**src/rtl/rom_adder_table_writer.sv**
```systemverilog
// rtl/rom_adder_table_writer.sv - fills the ROM-adder table RAM with a+b and optionally reads it back to self-check.
module rom_adder_table_writer #(
    parameter int ADDR_WIDTH = 8,
    parameter int DATA_WIDTH = 9,
    parameter bit VERIFY     = 1'b1
) (
    input  logic                    clk,
    input  logic                    rst_n,
    input  logic                    start,
    output logic [2*ADDR_WIDTH-1:0] mem_addr,
    output logic                    mem_wr_en,
    output logic [DATA_WIDTH-1:0]   mem_wr_data,
    input  logic                    mem_wr_ready,
    output logic                    mem_rd_en,
    input  logic [DATA_WIDTH-1:0]   mem_rd_data,
    output logic                    busy,
    output logic                    done,
    output logic                    error,
    output logic [2*ADDR_WIDTH:0]   err_count,
    output logic [2*ADDR_WIDTH-1:0] err_addr
);

    localparam int AW2 = 2 * ADDR_WIDTH;
    localparam logic [AW2-1:0] LAST_ADDR = '1;

    typedef enum logic [2:0] {
        IDLE,
        WRITE,
        READ,
        DRAIN,
        DONE
    } state_t;

    state_t         state;
    logic           chk_valid;
    logic [AW2-1:0] chk_addr;
    logic           rd_mismatch;

    function automatic logic [DATA_WIDTH-1:0] entry(input logic [AW2-1:0] addr);
        logic [DATA_WIDTH-1:0] word;
        logic [ADDR_WIDTH:0]   sum;
        sum  = {1'b0, addr[AW2-1:ADDR_WIDTH]} + {1'b0, addr[ADDR_WIDTH-1:0]};
        word = '0;
        word[ADDR_WIDTH:0] = sum;
        return word;
    endfunction

    // The write word follows the registered address, so a stalled write keeps its data stable.
    assign mem_wr_data = entry(mem_addr);

    // Read data lands one cycle after the strobe; chk_* remember which address it belongs to.
    assign rd_mismatch = chk_valid && (mem_rd_data != entry(chk_addr));

    always_ff @(posedge clk) begin
        if (!rst_n) begin
            state     <= IDLE;
            mem_addr  <= '0;
            mem_wr_en <= 1'b0;
            mem_rd_en <= 1'b0;
            busy      <= 1'b0;
            done      <= 1'b0;
            error     <= 1'b0;
            err_count <= '0;
            err_addr  <= '0;
            chk_valid <= 1'b0;
            chk_addr  <= '0;
        end else begin
            chk_valid <= mem_rd_en;
            chk_addr  <= mem_addr;

            if (rd_mismatch) begin
                err_count <= err_count + 1'b1;
                if (!error) begin
                    error    <= 1'b1;
                    err_addr <= chk_addr;
                end
            end

            case (state)
                IDLE, DONE: begin
                    if (start) begin
                        state     <= WRITE;
                        mem_addr  <= '0;
                        mem_wr_en <= 1'b1;
                        busy      <= 1'b1;
                        done      <= 1'b0;
                        error     <= 1'b0;
                        err_count <= '0;
                        err_addr  <= '0;
                    end
                end
                WRITE: begin
                    if (mem_wr_ready) begin
                        mem_addr <= mem_addr + 1'b1;
                        if (mem_addr == LAST_ADDR) begin
                            mem_wr_en <= 1'b0;
                            if (VERIFY) begin
                                state     <= READ;
                                mem_rd_en <= 1'b1;
                            end else begin
                                state <= DONE;
                                busy  <= 1'b0;
                                done  <= 1'b1;
                            end
                        end
                    end
                end
                READ: begin
                    mem_addr <= mem_addr + 1'b1;
                    if (mem_addr == LAST_ADDR) begin
                        state     <= DRAIN;
                        mem_rd_en <= 1'b0;
                    end
                end
                DRAIN: begin
                    state <= DONE;
                    busy  <= 1'b0;
                    done  <= 1'b1;
                end
                default: begin
                    state <= IDLE;
                end
            endcase
        end
    end

endmodule
```
**config.mk**
```make
export PLATFORM = ihp-sg13g2
export DESIGN_NAME = rom_adder_table_writer
export DESIGN_NICKNAME = d
export VERILOG_FILES = /design/src/rtl/rom_adder_table_writer.sv
export SDC_FILE = /design/constraint.sdc
export NUM_CORES = 1
export LEC_CHECK = 0
export BUFFER_PORTS_ARGS = -buffer_cell sg13g2_buf_2
export CORE_ASPECT_RATIO = 1.2
export CORE_MARGIN = 17
export CORE_UTILIZATION = 52
export DETAILED_ROUTE_END_ITERATION = 6
export PLACE_DENSITY = 0.78
export SETUP_SLACK_MARGIN = 0.2
export SLEW_MARGIN = 40
export SYNTH_ARGS = -nofsm -noshare
export SYNTH_HDL_FRONTEND = slang
export SYNTH_SLANG_ARGS = --single-unit
```
**constraint.sdc**
```tcl
create_clock -name clk -period 1.6 [get_ports clk]
set_input_delay 0.16 -clock clk [delete_from_list [all_inputs] [get_ports clk]]
set_output_delay 0.16 -clock clk [all_outputs]
set_load 0.01 [all_outputs]
```
**ihp-sg13g2_excerpts/config.mk**
```make
# From ihp-sg13g2/config.mk (excerpt)
# The design's config.mk overrides what is set with ?=.
export DONT_USE_CELLS += \
sg13g2_lgcp_1 \
sg13g2_sighold \
sg13g2_slgcp_1 \
sg13g2_dfrbp_2
export CORE_MARGIN ?= 17.5
export PLACE_DENSITY ?= 0.65
export MIN_ROUTING_LAYER    ?= Metal2
export MAX_ROUTING_LAYER    ?= Metal5
```
**ihp-sg13g2_excerpts/tech.lef**
```lef
# From ihp-sg13g2/lef/sg13g2_tech.lef (excerpt)
LAYER Metal1
  TYPE ROUTING ;
  DIRECTION HORIZONTAL ;
  PITCH 0.42 ;
  WIDTH 0.16 ;
END Metal1
LAYER Metal2
  TYPE ROUTING ;
  DIRECTION VERTICAL ;
  PITCH 0.48 ;
  WIDTH 0.20 ;
END Metal2
LAYER Metal3
  TYPE ROUTING ;
  DIRECTION HORIZONTAL ;
  PITCH 0.42 ;
  WIDTH 0.20 ;
END Metal3
LAYER Metal4
  TYPE ROUTING ;
  DIRECTION VERTICAL ;
  PITCH 0.48 ;
  WIDTH 0.20 ;
END Metal4
LAYER Metal5
  TYPE ROUTING ;
  DIRECTION HORIZONTAL ;
  PITCH 0.42 ;
  WIDTH 0.20 ;
END Metal5
# From ihp-sg13g2/lef/sg13g2_stdcell.lef (excerpt)
SITE CoreSite
  CLASS CORE ;
  SIZE 0.48 BY 3.78 ;
END CoreSite
```
**ihp-sg13g2_excerpts/setRC.tcl**
```tcl
# From ihp-sg13g2/setRC.tcl (excerpt)
# kohm/um and pF/um, for estimates until the routed wires are extracted.
set_layer_rc -layer Metal2 -resistance 2.53519E-03 -capacitance 1.69121E-04
set_layer_rc -layer Metal3 -resistance 1.54329E-03 -capacitance 1.82832E-04
set_layer_rc -layer Metal4 -resistance 6.31424E-04 -capacitance 1.66454E-04
set_layer_rc -layer Metal5 -resistance 6.84051E-04 -capacitance 8.57431E-05
set_wire_rc -signal -resistance 2.07259E-03 -capacitance 1.73072E-04
set_wire_rc -clock -resistance 2.48603E-03 -capacitance 1.44812E-04
```
**ihp-sg13g2_excerpts/cells.lib**
```liberty
/* Excerpt of the cell library that the flow read, with its values unchanged. It holds, for a
   selection of cell families, the type with the most instances after synthesis (run 1). Some cells
   of the worst setup path after layout (run 1) are included. Delay tables are given for some arcs
   of that path, cut to the rows and columns near its slews and loads. Of an arc's conditions, only
   those that set its delay on the path are kept. The other tables are samples, cut to their first
   index points. Other cells, attributes and tables are omitted. */
/* ihp-sg13g2/lib/sg13g2_stdcell_typ_1p20V_25C.lib */
library (sg13g2_stdcell_typ_1p20V_25C) {
  delay_model : table_lookup;
  capacitive_load_unit (1,pf);
  leakage_power_unit : "1pW";
  time_unit : "1ns";
  voltage_unit : "1V";
  nom_temperature : 25;
  nom_voltage : 1.2;
  operating_conditions (sg13g2_stdcell_typ_1p20V_25C) {
    process : 1;
    temperature : 25;
    voltage : 1.2;
  }
  lu_table_template (TIMING_DELAY_7x7ds1) {
    variable_1 : input_net_transition;
    variable_2 : total_output_net_capacitance;
  }
  power_lut_template (passive_POWER_7x1ds1) {
    variable_1 : input_transition_time;
  }
  cell (sg13g2_a221oi_1) {
    area : 14.5152;
    pin (Y) {
      direction : "output";
      function : "!((A1*A2)+(B1*B2)+C1)";
      timing () {
        related_pin : "B1";
        timing_sense : negative_unate;
        timing_type : combinational;
        when : "(A1 * !A2 * B2 * !C1)";
        cell_fall (TIMING_DELAY_7x7ds1) {
          index_1 ("0.0186, 0.0966, 0.174");
          index_2 ("0.001, 0.0234");
          values ( \
            "0.0456987, 0.140543", \
            "0.0772352, 0.182867", \
            "0.0973099, 0.22022" \
          );
        }
      }
    }
    pin (A1) {
      direction : "input";
      capacitance : 0.00296655;
    }
    pin (A2) {
      direction : "input";
      capacitance : 0.00300247;
    }
    pin (B1) {
      direction : "input";
      capacitance : 0.00292453;
    }
    pin (B2) {
      direction : "input";
      capacitance : 0.00302059;
    }
    pin (C1) {
      direction : "input";
      capacitance : 0.0028559;
    }
  }
  cell (sg13g2_and2_1) {
    area : 9.072;
    cell_leakage_power : 137.61;
    pin (X) {
      direction : "output";
      function : "(A*B)";
    }
    pin (A) {
      direction : "input";
      capacitance : 0.00254256;
    }
    pin (B) {
      direction : "input";
      capacitance : 0.00253612;
    }
  }
  cell (sg13g2_buf_1) {
    area : 7.2576;
    cell_leakage_power : 110.317;
    pin (X) {
      direction : "output";
      function : "A";
    }
    pin (A) {
      direction : "input";
      capacitance : 0.00226339;
    }
  }
  cell (sg13g2_buf_16) {
    area : 45.36;
    pin (X) {
      direction : "output";
      function : "A";
      timing () {
        related_pin : "A";
        timing_sense : positive_unate;
        timing_type : combinational;
        cell_fall (TIMING_DELAY_7x7ds1) {
          index_1 ("0.0186, 0.0966, 0.174");
          index_2 ("0.001, 0.3744, 0.624");
          values ( \
            "0.0631229, 0.12956, 0.165312", \
            "0.100157, 0.167888, 0.203552", \
            "0.124746, 0.194519, 0.230303" \
          );
        }
      }
    }
    pin (A) {
      direction : "input";
      capacitance : 0.0170499;
    }
  }
  cell (sg13g2_dfrbpq_1) {
    area : 48.9888;
    cell_leakage_power : 510.516;
    pin (Q) {
      direction : "output";
      function : "IQ";
    }
    pin (CLK) {
      direction : "input";
      capacitance : 0.00276968;
      internal_power () {
        rise_power (passive_POWER_7x1ds1) {
          index_1 ("0.0186, 0.0966, 0.174");
          values ( \
            "0.0110468, 0.0106605, 0.0106869" \
          );
        }
      }
    }
    pin (D) {
      direction : "input";
      capacitance : 0.00141962;
    }
    pin (RESET_B) {
      direction : "input";
      capacitance : 0.00508666;
    }
    ff (IQ,IQN) {
      clear : "RESET_B'";
      clocked_on : "CLK";
      next_state : "D";
    }
  }
  cell (sg13g2_mux2_1) {
    area : 18.144;
    pin (X) {
      direction : "output";
      function : "(!S*A0)+(S*A1)";
      timing () {
        related_pin : "S";
        timing_sense : negative_unate;
        timing_type : combinational;
        when : "(A0 * !A1)";
        cell_fall (TIMING_DELAY_7x7ds1) {
          index_1 ("0.0966, 0.174, 0.3294");
          index_2 ("0.001, 0.0234");
          values ( \
            "0.171992, 0.237997", \
            "0.193266, 0.259153", \
            "0.223782, 0.289763" \
          );
        }
      }
    }
    pin (A0) {
      direction : "input";
      capacitance : 0.00278055;
    }
    pin (A1) {
      direction : "input";
      capacitance : 0.00288461;
    }
    pin (S) {
      direction : "input";
      capacitance : 0.00505031;
    }
  }
  cell (sg13g2_nand2b_1) {
    area : 9.072;
    pin (Y) {
      direction : "output";
      function : "!(!A_N*B)";
      timing () {
        related_pin : "A_N";
        timing_sense : positive_unate;
        timing_type : combinational;
        cell_rise (TIMING_DELAY_7x7ds1) {
          index_1 ("0.0186, 0.0966");
          index_2 ("0.001, 0.0234");
          values ( \
            "0.0520899, 0.117563", \
            "0.0854411, 0.151485" \
          );
        }
      }
    }
    pin (A_N) {
      direction : "input";
      capacitance : 0.00224218;
    }
    pin (B) {
      direction : "input";
      capacitance : 0.00302537;
    }
  }
  cell (sg13g2_nor2_1) {
    area : 7.2576;
    cell_leakage_power : 82.9235;
    pin (Y) {
      direction : "output";
      function : "!(A+B)";
    }
    pin (A) {
      direction : "input";
      capacitance : 0.00304068;
    }
    pin (B) {
      direction : "input";
      capacitance : 0.00291906;
    }
  }
  cell (sg13g2_nor3_2) {
    area : 16.3296;
    pin (Y) {
      direction : "output";
      function : "!(A+B+C)";
      timing () {
        related_pin : "A";
        timing_sense : negative_unate;
        timing_type : combinational;
        cell_rise (TIMING_DELAY_7x7ds1) {
          index_1 ("0.0186, 0.0966");
          index_2 ("0.001, 0.0468");
          values ( \
            "0.0698204, 0.274513", \
            "0.0948904, 0.301871" \
          );
        }
      }
    }
    pin (A) {
      direction : "input";
      capacitance : 0.00575969;
    }
    pin (B) {
      direction : "input";
      capacitance : 0.0057518;
    }
    pin (C) {
      direction : "input";
      capacitance : 0.00557185;
    }
  }
  cell (sg13g2_xor2_1) {
    area : 14.5152;
    pin (X) {
      direction : "output";
      function : "(A^B)";
      timing () {
        related_pin : "A";
        timing_sense : positive_unate;
        timing_type : combinational;
        when : "!B";
        cell_rise (TIMING_DELAY_7x7ds1) {
          index_1 ("0.0186, 0.0966, 0.174");
          index_2 ("0.001, 0.0234");
          values ( \
            "0.0718354, 0.20564", \
            "0.108702, 0.241829", \
            "0.133612, 0.266107" \
          );
        }
      }
    }
    pin (A) {
      direction : "input";
      capacitance : 0.00574527;
    }
    pin (B) {
      direction : "input";
      capacitance : 0.00513561;
    }
  }
}
```
# Word level (Yosys, flattened, before mapping)
# Index checks and enable logic that the tools add are counted.
[op_classes]
n_addsub = 4
multipliers = 0
div_mod_pow = 0
n_lt_le_gt_ge = 0
eq_ne = 10
shift = 0
mux = 28
bitwise_logic = 0
reduce_logical = 12
[ops]
columns = ["op", "count"]
rows = [
  ["2-to-1 mux 16 bit", 6],
  ["2-to-1 mux 17 bit", 3],
  ["case mux 16 bit (3 select lines)", 1],
  ["adder 8 x 8 -> 9 bit", 2],
  ["adder 17 x 1 -> 17 bit, second input constant", 1],
  ["adder 16 x 1 -> 16 bit, second input constant", 1],
  ["== test 16 bit, second input constant", 1],
  ["2-to-1 mux 3 bit", 4],
  ["case mux 3 bit (4 select lines)", 1],
  ["AND reduction 4 bit", 3],
  ["2-to-1 mux 1 bit", 9],
  ["inequality test 9 bit", 1],
  ["inequality test 2 bit, second input constant", 4],
  ["case mux 1 bit (2 select lines)", 4],
  ["== test 3 x 2 -> 1 bit, second input constant", 2],
  ["nonzero test 2 bit", 3],
  ["== test 3 x 1 -> 1 bit, second input constant", 1],
  ["== test 3 bit, second input constant", 1],
  ["zero test 3 bit", 1],
  ["AND reduction 3 bit", 1],
  ["nonzero test 3 bit", 1],
  ["AND reduction 2 bit", 1],
  ["OR reduction 2 bit", 1],
  ["logical AND 1 bit", 1],
]
[word_totals]
reg_bits = 74
latchBits = 0
mem_bits_rw = 0
mem_bits_ro = 0
in_bits = 13
elab_cells = 65
memories = 0

# Logic depth before layout (Yosys ltp)
# Gate-level depths: netlist (run 1).
[logic_depth]
ltp_word = 6
depth_mapped = 11
mapped_depth_nobuf = 8

# Least setup slack after synthesis (run 1)
# Ideal clock, no wire load.
[synth_path]
path_kind = "reg2reg"
startpoint = "register chk_addr[13]"
endpoint = "register err_count[13]"
setup_time_ns = 0.122
arrival_time_ns = 1.576
required_time_ns = 1.478
path_slack_ns = -0.098
path_stages_with_launch = 11
n_path_buf = 2
period_less_slack_ns = 1.698
cell_sequence = "dfrbpq_1 > buf_2 > xor2_1 > xor2_1 > mux2_1 > and4_1 > nor4_1 > nor4_2 > buf_4 > nor4_1 > mux2_1"
[synth_via]
elab_chain_cells = 6
[synth_lines]
columns = ["element", "line", "rtl"]
rows = [
  ["start, declared", "36", "logic [AW2-1:0] chk_addr;"],
  ["start signal, assigned", "69", "chk_addr <= mem_addr;"],
  ["adder 8 x 8 -> 9 bit (*)", "42", "sum = {1'b0, addr[AW2-1:ADDR_WIDTH]} + {1'b0, addr[ADDR_WIDTH-1:0]};"],
  ["inequality test 9 bit (*)", "52", "assign rd_mismatch = chk_valid && (mem_rd_data != entry(chk_addr));"],
  ["logical AND 1 bit (*)", "52", ""],
  ["2-to-1 mux 17 bit (*)", "71", "if (rd_mismatch) begin"],
  ["2-to-1 mux 17 bit", "81", "if (start) begin"],
  ["2-to-1 mux 17 bit (*)", "79", "case (state)"],
  ["end signal, assigned", "72", "err_count <= err_count + 1'b1;"],
  ["end, declared", "19", "output logic [2*ADDR_WIDTH:0] err_count,"],
]
# Every way passes the cells marked *; elsewhere a longest branch is shown, timed or not.
# A chain may end at the register's enable or synchronous reset.

# Worst setup path in the final report (run 1)
[layout_path]
startpoint = "register chk_addr[13]"
endpoint = "register err_count[9]"
# The elaborated chain is that of the path after synthesis.

# Cells and area after synthesis (run 1), for the excerpt's cell types
[synth_cells_by_type]
columns = ["lib_cell", "count", "total_area_um2"]
rows = [
  ["and2_1", 76, 689.5],
  ["dfrbpq_1", 74, 3625.2],
  ["nor2_1", 49, 355.6],
  ["buf_1", 38, 275.8],
  ["mux2_1", 33, 598.8],
  ["xor2_1", 13, 188.7],
  ["a221oi_1", 7, 101.6],
  ["nand2b_1", 7, 63.5],
  ["nor3_2", 1, 16.3],
  ["other types (23)", 249, 2425.3],
  ["all cells", 547, 8340.3],
]

# Cell delays on the worst setup path of the routed design (run 1)
# Extracted parasitics: loads include the wires, and delays are computed at the effective capacitance, not at the whole load.
[layout_path_start]
path_kind = "reg2reg"
launch_clk_at_ns = 0.3382
[layout_arcs]
columns = ["lib_cell", "arc", "edges", "wire_delay_in_ns", "input_slew_ns", "output_load_pF", "cell_delay_ns"]
rows = [
  ["dfrbpq_1", "CLK -> Q", "rise -> rise", 0.0000, 0.0358, 0.0097, 0.1899],
  ["xor2_1", "A -> X", "rise -> rise", 0.0001, 0.0489, 0.0118, 0.1507],
  ["xor2_1", "A -> X", "rise -> rise", 0.0002, 0.1221, 0.0190, 0.2234],
  ["buf_1", "A -> X", "rise -> rise", 0.0003, 0.1828, 0.0058, 0.1199],
  ["nand2b_1", "A_N -> Y", "rise -> rise", 0.0001, 0.0387, 0.0059, 0.0750],
  ["a221oi_1", "B1 -> Y", "rise -> fall", 0.0001, 0.0398, 0.0074, 0.0822],
  ["nor4_2", "B -> Y", "fall -> rise", 0.0001, 0.0915, 0.0088, 0.1770],
  ["nor4_2", "D -> Y", "rise -> fall", 0.0001, 0.1350, 0.0050, 0.0609],
  ["buf_2", "A -> X", "fall -> fall", 0.0000, 0.0528, 0.0227, 0.1059],
  ["buf_8", "A -> X", "fall -> fall", 0.0008, 0.0472, 0.0732, 0.1011],
  ["buf_16", "A -> X", "fall -> fall", 0.0019, 0.0428, 0.0445, 0.0822],
  ["buf_16", "A -> X", "fall -> fall", 0.0008, 0.0247, 0.0189, 0.0692],
  ["nor3_2", "A -> Y", "fall -> rise", 0.0002, 0.0197, 0.0144, 0.1298],
  ["mux2_1", "S -> X", "rise -> fall", 0.0003, 0.1245, 0.0044, 0.1898],
]
[layout_capture]
arrival_time_ns = 2.1001
required_time_ns = 1.8192
path_slack_ns = -0.2809

==> results of run 1 <==
final cells by class:
class,count,area [um^2]
Fill cell,725,4545
Multi-Input combinational cell,407,4409
Sequential cell,74,3642
Timing Repair Buffer,201,1974
Tie cell,74,537.1
Clock buffer,25,450.0
Inverter,16,87.09
Clock inverter,6,32.66
Yosys cell counts:
cell             instances
sg13g2_buf_1            38
sg13g2_or2_1             8
sg13g2_nor3_2            1
sg13g2_nor2b_1          26
sg13g2_a221oi_1          7
sg13g2_buf_4             2
sg13g2_nand3_1          12
sg13g2_mux2_1           33
sg13g2_and4_1            3
sg13g2_o21ai_1          31
sg13g2_nand2_1          30
sg13g2_xnor2_1          15
sg13g2_nor4_2            2
sg13g2_tiehi             1
sg13g2_buf_8             1
sg13g2_inv_1            16
sg13g2_nand4_1           2
sg13g2_nor4_1            7
sg13g2_nand3b_1          4
sg13g2_and3_2            2
sg13g2_a21o_1           14
sg13g2_xor2_1           13
sg13g2_a22oi_1          14
sg13g2_or3_1             2
sg13g2_nor3_1           22
sg13g2_a21oi_1          24
sg13g2_dfrbpq_1         74
sg13g2_and3_1            3
sg13g2_nor2_1           49
sg13g2_and2_1           76
sg13g2_buf_2             8
sg13g2_nand2b_1          7
power by group through the flow:
stage          sequential (W)  clock [W]  combinational (W)
2_1_floorplan         0.00254          0           0.000127
3_3_place_gp          0.00254          0           0.000178
3_5_place_dp          0.00254          0           0.000183
4_1_cts               0.00252    0.00137           0.000187
5_1_grt               0.00251    0.00145           0.000220
6_report              0.00252    0.00134           0.000196
per-layer routing:
metal   vias up  global-route usage [%]  wire, um
Metal1     2327                       -         -
Metal2     1892                   25.36     10010
Metal3      182                   11.85      6415
Metal4        2                  0.1781      1001
Metal5        -                       0         0
worst max-delay path: stages, from the launching register on:
cell,delay (ps)
sg13g2_dfrbpq_1,190
sg13g2_xor2_1,150
sg13g2_xor2_1,220
sg13g2_buf_1,120
sg13g2_nand2b_1,70
sg13g2_a221oi_1,80
sg13g2_nor4_2,180
sg13g2_nor4_2,60
sg13g2_buf_2,110
sg13g2_buf_8,100
sg13g2_buf_16,80
sg13g2_buf_16,70
sg13g2_nor3_2,130
sg13g2_mux2_1,190
registers in the layout (all words and copies together), names as in the netlist:
| register | flops |
|---|---|
| err_addr | 16 |
| mem_rd_en | 1 |
| err_count | 17 |
| chk_valid | 1 |
| mem_wr_en | 1 |
| busy | 1 |
| state | 3 |
| chk_addr | 16 |
| mem_addr | 16 |
| done | 1 |
| error | 1 |
path summary, 6_finish.rpt:
| kind | startpoint | end | slack, ps | depth (start not counted) |
|---|---|---|---|---|
| worst max-delay path | chk_addr[13] | err_count[9] | -280 | 13 |
| worst min-delay path | start | state[2] | 80 | 4 |
| worst max register to register | chk_addr[13] | err_count[9] | -280 | 13 |
| worst min register to register | mem_addr[13] | chk_addr[13] | 280 | 1 |
repair_timing:
| item | CTS | global route |
|---|---|---|
| gates cloned | 0 | 0 |
| setup buffers | 22 | 15 |
| pin swaps | 34 | 28 |
| endpoints found under the setup margin | 45 | 55 |
| hold buffers | 0 | 0 |
| resized for setup | 32 | 19 |
cells by family (layout without fill, tap and decap cells):
family,after synthesis,after routing,share of synthesized area (%)
buffers and inverters,65,248,5.852
XOR/XNOR,28,28,4.873
other,1,74,0.08702
AND/OR/NAND/NOR,256,256,27.39
multiplexers,33,33,7.179
AO/OA/AOI/OAI,90,90,11.15
flip-flops,74,74,43.47
per-stage QoR:
| step | hold WS [ps] | cells |
|---|---|---|
| 2_1_floorplan | 293.0 | 620 |
| 3_3_place_gp | 273.0 | 735 |
| 3_5_place_dp | 275.4 | 735 |
| 4_1_cts | 58.33 | 788 |
| 5_1_grt | 53.30 | 803 |
| 6_report | 76.54 | 803 |
==> summary by stage, run 1 <==
Run status
The run finished, with violations left. The final reports fail on fanout limit, setup timing.

Power
The net switching power is 0.0006445 W. The peak supply drop is ~5.0 mV. Overall power consumption after layout is estimated at 0.004051 W. The combinational share of power is 4.8%.

The relative contribution of sequential cells to total power is 62.1%. The leakage power figure is between 300 and 400 nW. The clock share of power is 33.0%. Cell internal power was estimated by the tool at 0.003406 W.

Net switching is 15.91% of the power. The power density normalized to cell area is 363.9 nW/um^2.

Worst setup path
At the worst endpoint, the required time is approximately 1800 ps. The worst setup path is of the reg2reg kind. Data on the critical path arrives at its endpoint at 2100 ps. The maximum fanout encountered on the critical timing path is 7. The startpoint class of the critical path is a register. The critical path endpoint category is a register.

Yosys
The synthesized area per cell is 15.25 um^2. The share of synthesized area in the top cell type comes to 43.47%. The largest total area in the synthesized netlist belongs to sg13g2_dfrbpq_1.

By area the synthesized netlist is led by sg13g2_dfrbpq_1, sg13g2_and2_1, sg13g2_mux2_1. The netlist uses 32 different library cells. The mapped netlist covers 8341 um^2. The fraction of the yosys area taken by sequential cells is 43.47%. For this run, the number of Yosys warnings is 1. Counting flops and latches in the post-synthesis netlist gives 74.

Synthesis produced a netlist whose cell count is 547.

Floorplanning
Across the placement rows, the number of tap cells is 0. The core region is 15680 um^2. The number of cell rows is 36. The floorplan step set the die width to 149.6 um. For this design the top-level I/O count stands at 76.

From bottom edge to top edge, the die measures 172.7 um. The total die area is 25840 um^2. The starting utilization of the core area is 53.21%.

Global routing
The number of antenna violations at the first check in global routing is 0. The pin count of the biggest net entering global routing is 17. The sum of overflow across all layers after global routing is 0.

The wire length of the first global-routing pass is about 26000 um. The via count of the first global-routing pass was 4127. In the global route stage, overall resource usage came out at 8.943%.

Timing
The clock period minus worst slack is 1881 ps. Clock skew on the completed layout was measured at around 7.7 ps. Setup repair after global routing could not meet its margin everywhere. The max-fanout violation count is 1. The final number of hold-violating endpoints is 0.

Setup violations remaining at the end of the flow were counted as 38. After layout, the worst setup slack is -280.9 ps. For the pin with the worst max-slew slack, the measured transition is ~250 ps. The period utilization is 117.6%. The final max-slew violation count was 0. The worst-case headroom to the max-slew limit is roughly nine tenths.

The total negative slack is -7737 ps. The peak clock frequency supported by timing is 531.7 MHz.

Place
The post-detailed-placement half-perimeter wirelength is 12580 um. After detailed placement, the total cell area comes to 10010 um^2. During placement, the flow inserted port buffers numbering 75. Before CTS, the worst setup slack after placement is -189.2 ps.

The routability congestion estimate is 0.4878.

Clocking
For the worst-skew pair, the clock arrives at the later sink with an insertion delay of 340 ps. The count of clock tree sinks is 74. The CTS tree is done. The number of buffers created by CTS is 17. The H-tree was split into 4 levels. In this run the deepest clock path goes through 2 buffers. The root buffer cell chosen for the clock tree is sg13g2_buf_4. The clock edge transition at the registers on the reported setup and hold paths is 40 ps.

Cells and area
The top cell types in the final layout, fill and taps aside, are sg13g2_buf_1, sg13g2_buf_2, sg13g2_and2_1, sg13g2_tiehi, sg13g2_dfrbpq_1. 0 antenna diodes ended up in the layout. From synthesis to final layout, the design area changed by 33.46%. The finished cells cover about 11000 um^2. The library cell used most frequently in the layout, excluding fill and tap cells, is sg13g2_buf_1. The share of layout cells above drive strength 1 is between 20% and 30%. The post-route core utilization is 71.01%. The net count of the finished layout is 804.

Drt
The detail route stage leaves a number of antenna-violating nets equal to 0. The post-route DRC violation count is 0. The detail-routed via count per cell is 5.483. The detailed router finished its first iteration with 300 violations. After detailed routing, the total wire length is approximately 17000 um. The average routed wire per standard cell is 21.70 um. The total via count after detailed routing is 4403. The number of detailed-routing iterations run before antenna repair is 4.

Job
The tool flagged a number of max-cap violations equal to 0.

Hold path
The min-delay analysis places its worst path in the category in2reg.
Note: power is estimated with default switching activity, not from simulation.
==> run 2, diff against run 1 <==
--- a/config.mk
+++ b/config.mk
@@ -11,7 +11,6 @@
 export CORE_UTILIZATION = 52
 export DETAILED_ROUTE_END_ITERATION = 6
 export PLACE_DENSITY = 0.78
-export SETUP_SLACK_MARGIN = 0.2
 export SLEW_MARGIN = 40
 export SYNTH_ARGS = -nofsm -noshare
 export SYNTH_HDL_FRONTEND = slang
==> summary by stage, run 2 (synthesized netlist as in run 1, its figures left out) <==
Floorplanning
The total die area is 25840 um^2 (unchanged). The width of the die is 149.6 um (unchanged). The vertical die dimension is 172.7 um (unchanged).

The area of the core is 15680 um^2 (unchanged). The top-level I/O count is 76 (unchanged). The number of tap cells added at floorplan came to 0 (unchanged). The starting utilization of the core area came to 53.21% (unchanged).

The number of cell rows is 36 (unchanged).

Drt
The Metal4 wire length is 966 um (-3.5%). The post-route DRC violation count was 0 (unchanged). The final antenna-violating net count is 0 (unchanged).

The total via count after detailed routing was 4340 (-1.4%). The detail-routed via count per cell is 5.600 (+2.1%). The routed wire length is 16660 um (-4.4%).

The number of detailed-routing iterations run before antenna repair is 4 (unchanged). The wire length on Metal2 is 9226 um (-7.8%). The routed wire length on Metal3 is 6465 um (+0.78%). The average routed wire per standard cell was 21.49 um (-0.94%). The first-iteration detailed-routing DRC count is 258 (-14%).

Timing
The peak clock frequency supported by timing is 552.7 MHz (+4.0%). The max-fanout violation count was 1 (unchanged). The period utilization is 113.1% (-4.5 points). The worst-case headroom to the max-slew limit came to 88.98% (-0.91 points). The actual slew at the worst max-slew pin is 276.3 ps (+22.90 ps). Setup repair after global routing could not meet its margin everywhere. The worst setup skew after layout is 7.249 ps (-0.4805 ps).

The total negative slack is -5900 ps (+1837 ps). The count of endpoints failing setup in the final report is 37 (-2.6%). The final max-slew violation count is 0 (unchanged).

The clock period minus worst slack is 1809 ps (-71.49 ps). The final number of hold-violating endpoints is 0 (unchanged). The worst setup margin is -209.4 ps (+71.49 ps).

Worst setup path
The worst flop-to-flop path endpoint is err_count[16]. The origin of the worst setup path is mem_addr[11]. The startpoint class of the critical path is a register. The data arrival time of the critical path is 1650 ps (-450 ps).

The startpoint of the worst-slack reg-to-reg timing path is chk_addr[8]. The slack of the worst reg-to-reg path is -190 ps (+90 ps). The critical path is of the reg2out type. The maximum fanout encountered on the critical timing path is 3 (-4). The critical path endpoint category is an output pin. The required arrival time at the worst endpoint is 1440 ps (-380 ps). In this run the worst setup path terminates at mem_wr_data[7]. The depth of the worst register-to-register path was 12 (-1).

Place
The pre-CTS worst setup slack is -159.5 ps (+29.68 ps). The routability congestion estimate is 0.4884 (+0.12%). The number of buffers added on ports is 75 (unchanged).

The post-detailed-placement half-perimeter wirelength is 12540 um (-0.38%).

Run status
The checks that failed: fanout limit, setup timing. The run finished, with violations left.

Global routing
The total track usage is 9.001% (+0.058 points). The sum of overflow across all layers after global routing was 0 (unchanged). The number of antenna violations at the first check in global routing came to 0 (unchanged).

The via count of the first global-routing pass is 4261 (+3.2%). The pin count of the biggest net entering global routing is 17 (unchanged). The wire length of the first global-routing pass is 26800 um (+1.8%).

Cells and area
The sequential cell area was 3643 um^2 (about the same). The final antenna diode count is 0 (unchanged). The register name with the most flops is err_count. Leaving out fill and tap cells, the most frequent cell in the layout is sg13g2_buf_1. The share of layout cells above drive strength 1 was 19.87% (-0.43 points). The library cells used most frequently in the layout, excluding fill and tap cells, are sg13g2_buf_1, sg13g2_buf_2, sg13g2_and2_1, sg13g2_tiehi, sg13g2_dfrbpq_1. The area used by multi-input combinational logic is 4422 um^2 (+0.29%).

The layout overhead on the synthesized area is 29.08%. The final net count is 784 (-2.5%). The number of fill cells is 763 (+5.2%).

The flip-flop count of the largest register, all copies and words added came to 17 (unchanged).

Clocking
The clock insertion delay at the later pin of the skew report is 340 ps (about the same). TritonCTS built the clock tree. The count of clock tree sinks came to 74 (unchanged).

The depth of the CTS H-tree came to 4 (unchanged). The clock edge transition at the registers on the reported setup and hold paths is 30 ps (about the same). The tree is rooted in a sg13g2_buf_4.

The maximum root-to-sink buffer count is 2 (unchanged). The number of buffers created by CTS is 17 (unchanged).

Power
The leakage power figure is 371.7 nW (+4.1%). The power density normalized to cell area is 368.0 nW/um^2 (+1.1%). The peak supply drop is 3.380 mV (-33%).

Hold path
The path type of the worst min-delay path is in2reg.

Job
The max capacitance violation total was 0 (unchanged).
==> run 2: worst min path at each step <==
stage / from / end / slack, ps / depth (start not counted)
finish: rst_n / mem_addr[15] / 40 / 2
global route: rst_n / mem_addr[15] / 20 / 2
CTS: rst_n / mem_addr[15] / 30 / 2
detailed placement: mem_addr[13] / chk_addr[13] / 290 / 1
global placement: mem_addr[13] / chk_addr[13] / 280 / 1
floorplan: chk_valid / err_count[0] / 300 / 2
==> run 2: repair_timing <==
| item | CTS | global route |
|---|---|---|
| cloned | 0 | 0 |
| resized for setup | 24 | 22 |
| hold buffers | 0 | 0 |
| pin swaps | 25 | 10 |
| endpoints found under the setup margin | 38 | 42 |
| setup buffers | 16 | 11 |
==> run 2: area by class of cell <==
cell class / count / share of cell area [%]
sequential: 74 / 33.84
timing repair buffer: 181 / 15.35
clock inverter: 6 / 0.3033
multi-input combinational: 407 / 41.07
clock buffer: 17 / 3.640
tie: 74 / 4.988
inverter: 16 / 0.8089
==> run 2: critical path, stage by stage (launching register included) <==
cell and delay [ps]:
sg13g2_dfrbpq_2 200, sg13g2_or2_1 140, sg13g2_a221oi_1 180, sg13g2_nor4_2 80
sg13g2_buf_2 100, sg13g2_nor2_2 80, sg13g2_o21ai_1 100, sg13g2_o21ai_1 80
sg13g2_a21o_1 160, sg13g2_xnor2_1 100, sg13g2_buf_2 100
==> run 2: layer usage <==
layer | global-route usage [%] | vias up | part of all wire [%]
Metal1 | - | 2277 | -
Metal2 | 25.08 | 1884 | 55
Metal3 | 12.28 | 179 | 39
Metal4 | 0.1781 | 0 | 5.8
Metal5 | 0 | - | 0
==> run 2: power breakdown <==
group | switching, W | internal (W) | total (W)
Combinational | 0.000120 | 0.0000698 | 0.000190
Sequential | 0.00000484 | 0.00251 | 0.00252
Clock | 0.000490 | 0.000764 | 0.00125
==> run 2: per-stage QoR <==
stage          total power, W  hold slack [ps]  cells  instance area, um^2  utilization (%)
6_report             0.003962            39.34    775                10770            68.68
3_5_place_dp         0.002724            287.6    727                 9912            63.23
3_3_place_gp         0.002718            282.7    727                 9912            63.23
2_1_floorplan        0.002666            297.3    620                 8999                -
5_1_grt              0.004105            17.04    775                10770            68.68
4_1_cts              0.003992            31.91    765                10620            67.72
==> run 3, diff against run 2 <==
--- a/config.mk
+++ b/config.mk
@@ -8,9 +8,9 @@
 export BUFFER_PORTS_ARGS = -buffer_cell sg13g2_buf_2
 export CORE_ASPECT_RATIO = 1.2
 export CORE_MARGIN = 17
-export CORE_UTILIZATION = 52
+export CORE_UTILIZATION = 62
 export DETAILED_ROUTE_END_ITERATION = 6
-export PLACE_DENSITY = 0.78
+export PLACE_DENSITY = 0.87
 export SLEW_MARGIN = 40
 export SYNTH_ARGS = -nofsm -noshare
 export SYNTH_HDL_FRONTEND = slang
==> constraint.sdc (replaced) <==
create_clock -name clk -period 2.25 [get_ports clk]
set_input_delay 0.225 -clock clk [delete_from_list [all_inputs] [get_ports clk]]
set_output_delay 0.225 -clock clk [all_outputs]
set_load 0.01 [all_outputs]
==> summary by stage, run 3 (synthesized netlist as in run 1, its figures left out) <==
Place
The post-detailed-placement half-perimeter wirelength is 11820 um (-5.7%). The routability congestion estimate was 0.4995 (+2.3%). The number of buffers added on ports is 75 (unchanged).

Power
The leakage power figure was 266.4 nW (-28%). The power density normalized to cell area is 284.7 nW/um^2 (-23%). The peak supply drop came to 2.133 mV (-37%).

Worst setup path
The critical path endpoint category is a register. Traced cell by cell, the critical path runs through a21o_1, a221oi_1, o21ai_1, a221oi_1, nor4_1, nor4_2, buf_1, buf_1, nor3_1, mux2_1. The worst stage delay on the critical path is 280 ps (+80 ps).

The depth of the worst register-to-register path is 10 (-2). The critical path class is reg2reg. The data arrival time of the critical path is 2320 ps (+670 ps).

The maximum fanout encountered on the critical timing path came to 6 (+3). In this run the worst setup path begins at chk_addr[0]. The slowest stage of the critical path is the sg13g2_nor4_2 cell. The slack of the worst reg-to-reg path is 140 ps (+330 ps). The startpoint identified for the worst register-to-register timing path is chk_addr[0].

The startpoint class of the critical path is a register. The required arrival time at the worst endpoint is 2460 ps (+1020 ps).

Floorplanning
The width of the die is 139.9 um (-6.5%). The total die area is 22530 um^2 (-13%). The number of tap cells added at floorplan is 0 (unchanged). The vertical die dimension is 161.1 um (-6.8%). The area of the core is 13170 um^2 (-16%). The starting utilization of the core area came to 63.32% (+10 points). The number of cell rows is 33 (-8.3%). The top-level I/O count was 76 (unchanged).

Cells and area
The library cell used most frequently in the layout, excluding fill and tap cells, is sg13g2_and2_1. The flip-flop count of the largest register, all copies and words added is 17 (unchanged). The share of layout cells above drive strength 1 is 13.84% (-6.0 points). The final antenna diode count came to 0 (unchanged). Leaving out fill and tap cells, the most frequent cells in the layout are sg13g2_and2_1, sg13g2_buf_2, sg13g2_dfrbpq_1, sg13g2_tiehi, sg13g2_nor2_1. The number of fill cells is 579 (-24%). The post-route core utilization is 74.92% (+6.2 points). The layout overhead on the synthesized area is 18.32%. The final net count is 717 (-8.5%).

The register name with the most flops is err_count.

Timing
Subtracting the final worst setup slack from the clock period gives between 2000 and 2500 ps. The total negative slack came to 0 ps (+5900 ps). The worst-case headroom to the max-slew limit is 86.63% (-2.4 points). Setup repair after global routing left no endpoint under its margin. The actual slew at the worst max-slew pin came to 335.3 ps (+59.00 ps).

The count of endpoints failing setup in the final report is 0 (-100%). The peak clock frequency supported by timing is 474.7 MHz. The final max-slew violation count came to 0 (unchanged). The final number of hold-violating endpoints is 0 (unchanged). The max-fanout violation count is 1 (unchanged). The period utilization is 93.62%.

The worst setup skew after layout is 5.473 ps (-1.777 ps).

Global routing
The sum of overflow across all layers after global routing is 0 (unchanged). The via count of the first global-routing pass is 3959 (-7.1%). The pin count of the biggest net entering global routing was 17 (unchanged).

The total track usage is 9.382% (+0.38 points). The wire length of the first global-routing pass is 24540 um (-8.4%). The number of antenna violations at the first check in global routing is 0 (unchanged).

Run status
The run finished, with violations left. The checks that failed: fanout limit.

Drt
The total via count after detailed routing came to 4132 (-4.8%). The number of detailed-routing iterations run before antenna repair is 5 (+1). The wire length on Metal2 is 8384 um (-9.1%).

The routed wire length is 15090 um (-9.4%). The first-iteration detailed-routing DRC count is 286 (+11%). The average routed wire per standard cell is 21.32 um (-0.83%). The detail-routed via count per cell is 5.836 (+4.2%). The routed wire length on Metal3 is 5881 um (-9.0%). The post-route DRC violation count is 0 (unchanged). The Metal4 wire length is 800 um (-17%). The final antenna-violating net count is 0 (unchanged).

Clocking
The clock insertion delay at the later pin of the skew report is 330 ps (about the same). The cell at the root of the clock tree is sg13g2_buf_4. The maximum root-to-sink buffer count is 2 (unchanged). The count of clock tree sinks was 74 (unchanged). The depth of the CTS H-tree was 4 (unchanged).

The clock edge transition at the registers on the reported setup and hold paths was 30 ps (about the same). The number of setup buffers added after CTS was 0 (-16). The CTS tree is done. The number of buffers created by CTS is 17 (unchanged).

Hold path
The worst hold path startpoint is rst_n. The cell count of the worst hold path is 2 (unchanged). The worst hold path belongs to the class in2reg.

Job
The max capacitance violation total is 0 (unchanged).
-- run 3: cell type report --
class | count | area (um^2) | area share [%]
clock buffers | 17 | 391.9 | 3.971
clock inverters | 6 | 32.66 | 0.3309
inverters | 16 | 87.09 | 0.8825
multi-input cells | 407 | 4231 | 42.88
flip-flops and latches | 74 | 3625 | 36.73
tie cells | 74 | 537.1 | 5.442
repair buffers | 114 | 963.4 | 9.763
-- run 3: worst max-delay path: cells and delay by family, from the launching register on --
| family | cells | cell delay (ps) |
|---|---|---|
| buffers and inverters | 2 | 370 |
| AO/OA/AOI/OAI | 4 | 780 |
| AND/OR/NAND/NOR | 3 | 460 |
| flip-flops | 1 | 230 |
| multiplexers | 1 | 140 |
-- run 3: path summary, 6_finish.rpt --
kind | endpoint
setup reg to reg | err_count[14]
hold / removal | state[0]
hold reg to reg | chk_addr[13]
setup / recovery | err_count[14]
-- run 3: routing by layer --
layer   up-vias  track usage [%]  share of wire [%]
Metal5        -          0.01594               0.17
Metal4        4           0.3474                5.3
Metal3      166            12.90                 39
Metal2     1825            25.83                 56
Metal1     2137                -                  -
-- run 3: repair_timing --
action,4_1_cts,5_1_grt
setup endpoints to repair,0,2
hold buffers,0,0
gates resized for setup,0,1
-- run 3: power breakdown --
| part | switching [W] | internal [W] | total [W] |
|---|---|---|---|
| clock | 0.000351 | 0.000543 | 0.000894 |
| sequential | 0.00000339 | 0.00179 | 0.00179 |
| combinational | 0.0000822 | 0.0000445 | 0.000127 |
-- run 3: per-stage QoR --
step	hold WS (ps)	setup slack (ps)	total power (W)	cell area (um^2)	cells
6_report	87.31	143.5	0.002810	9869	708
3_5_place_dp	277.1	207.6	0.001931	9433	685
3_3_place_gp	277.7	347.8	0.001927	9433	685
2_1_floorplan	297.3	552.5	0.001896	8871	620
5_1_grt	74.09	8.988	0.002892	9869	708
4_1_cts	76.12	63.51	0.002823	9858	708
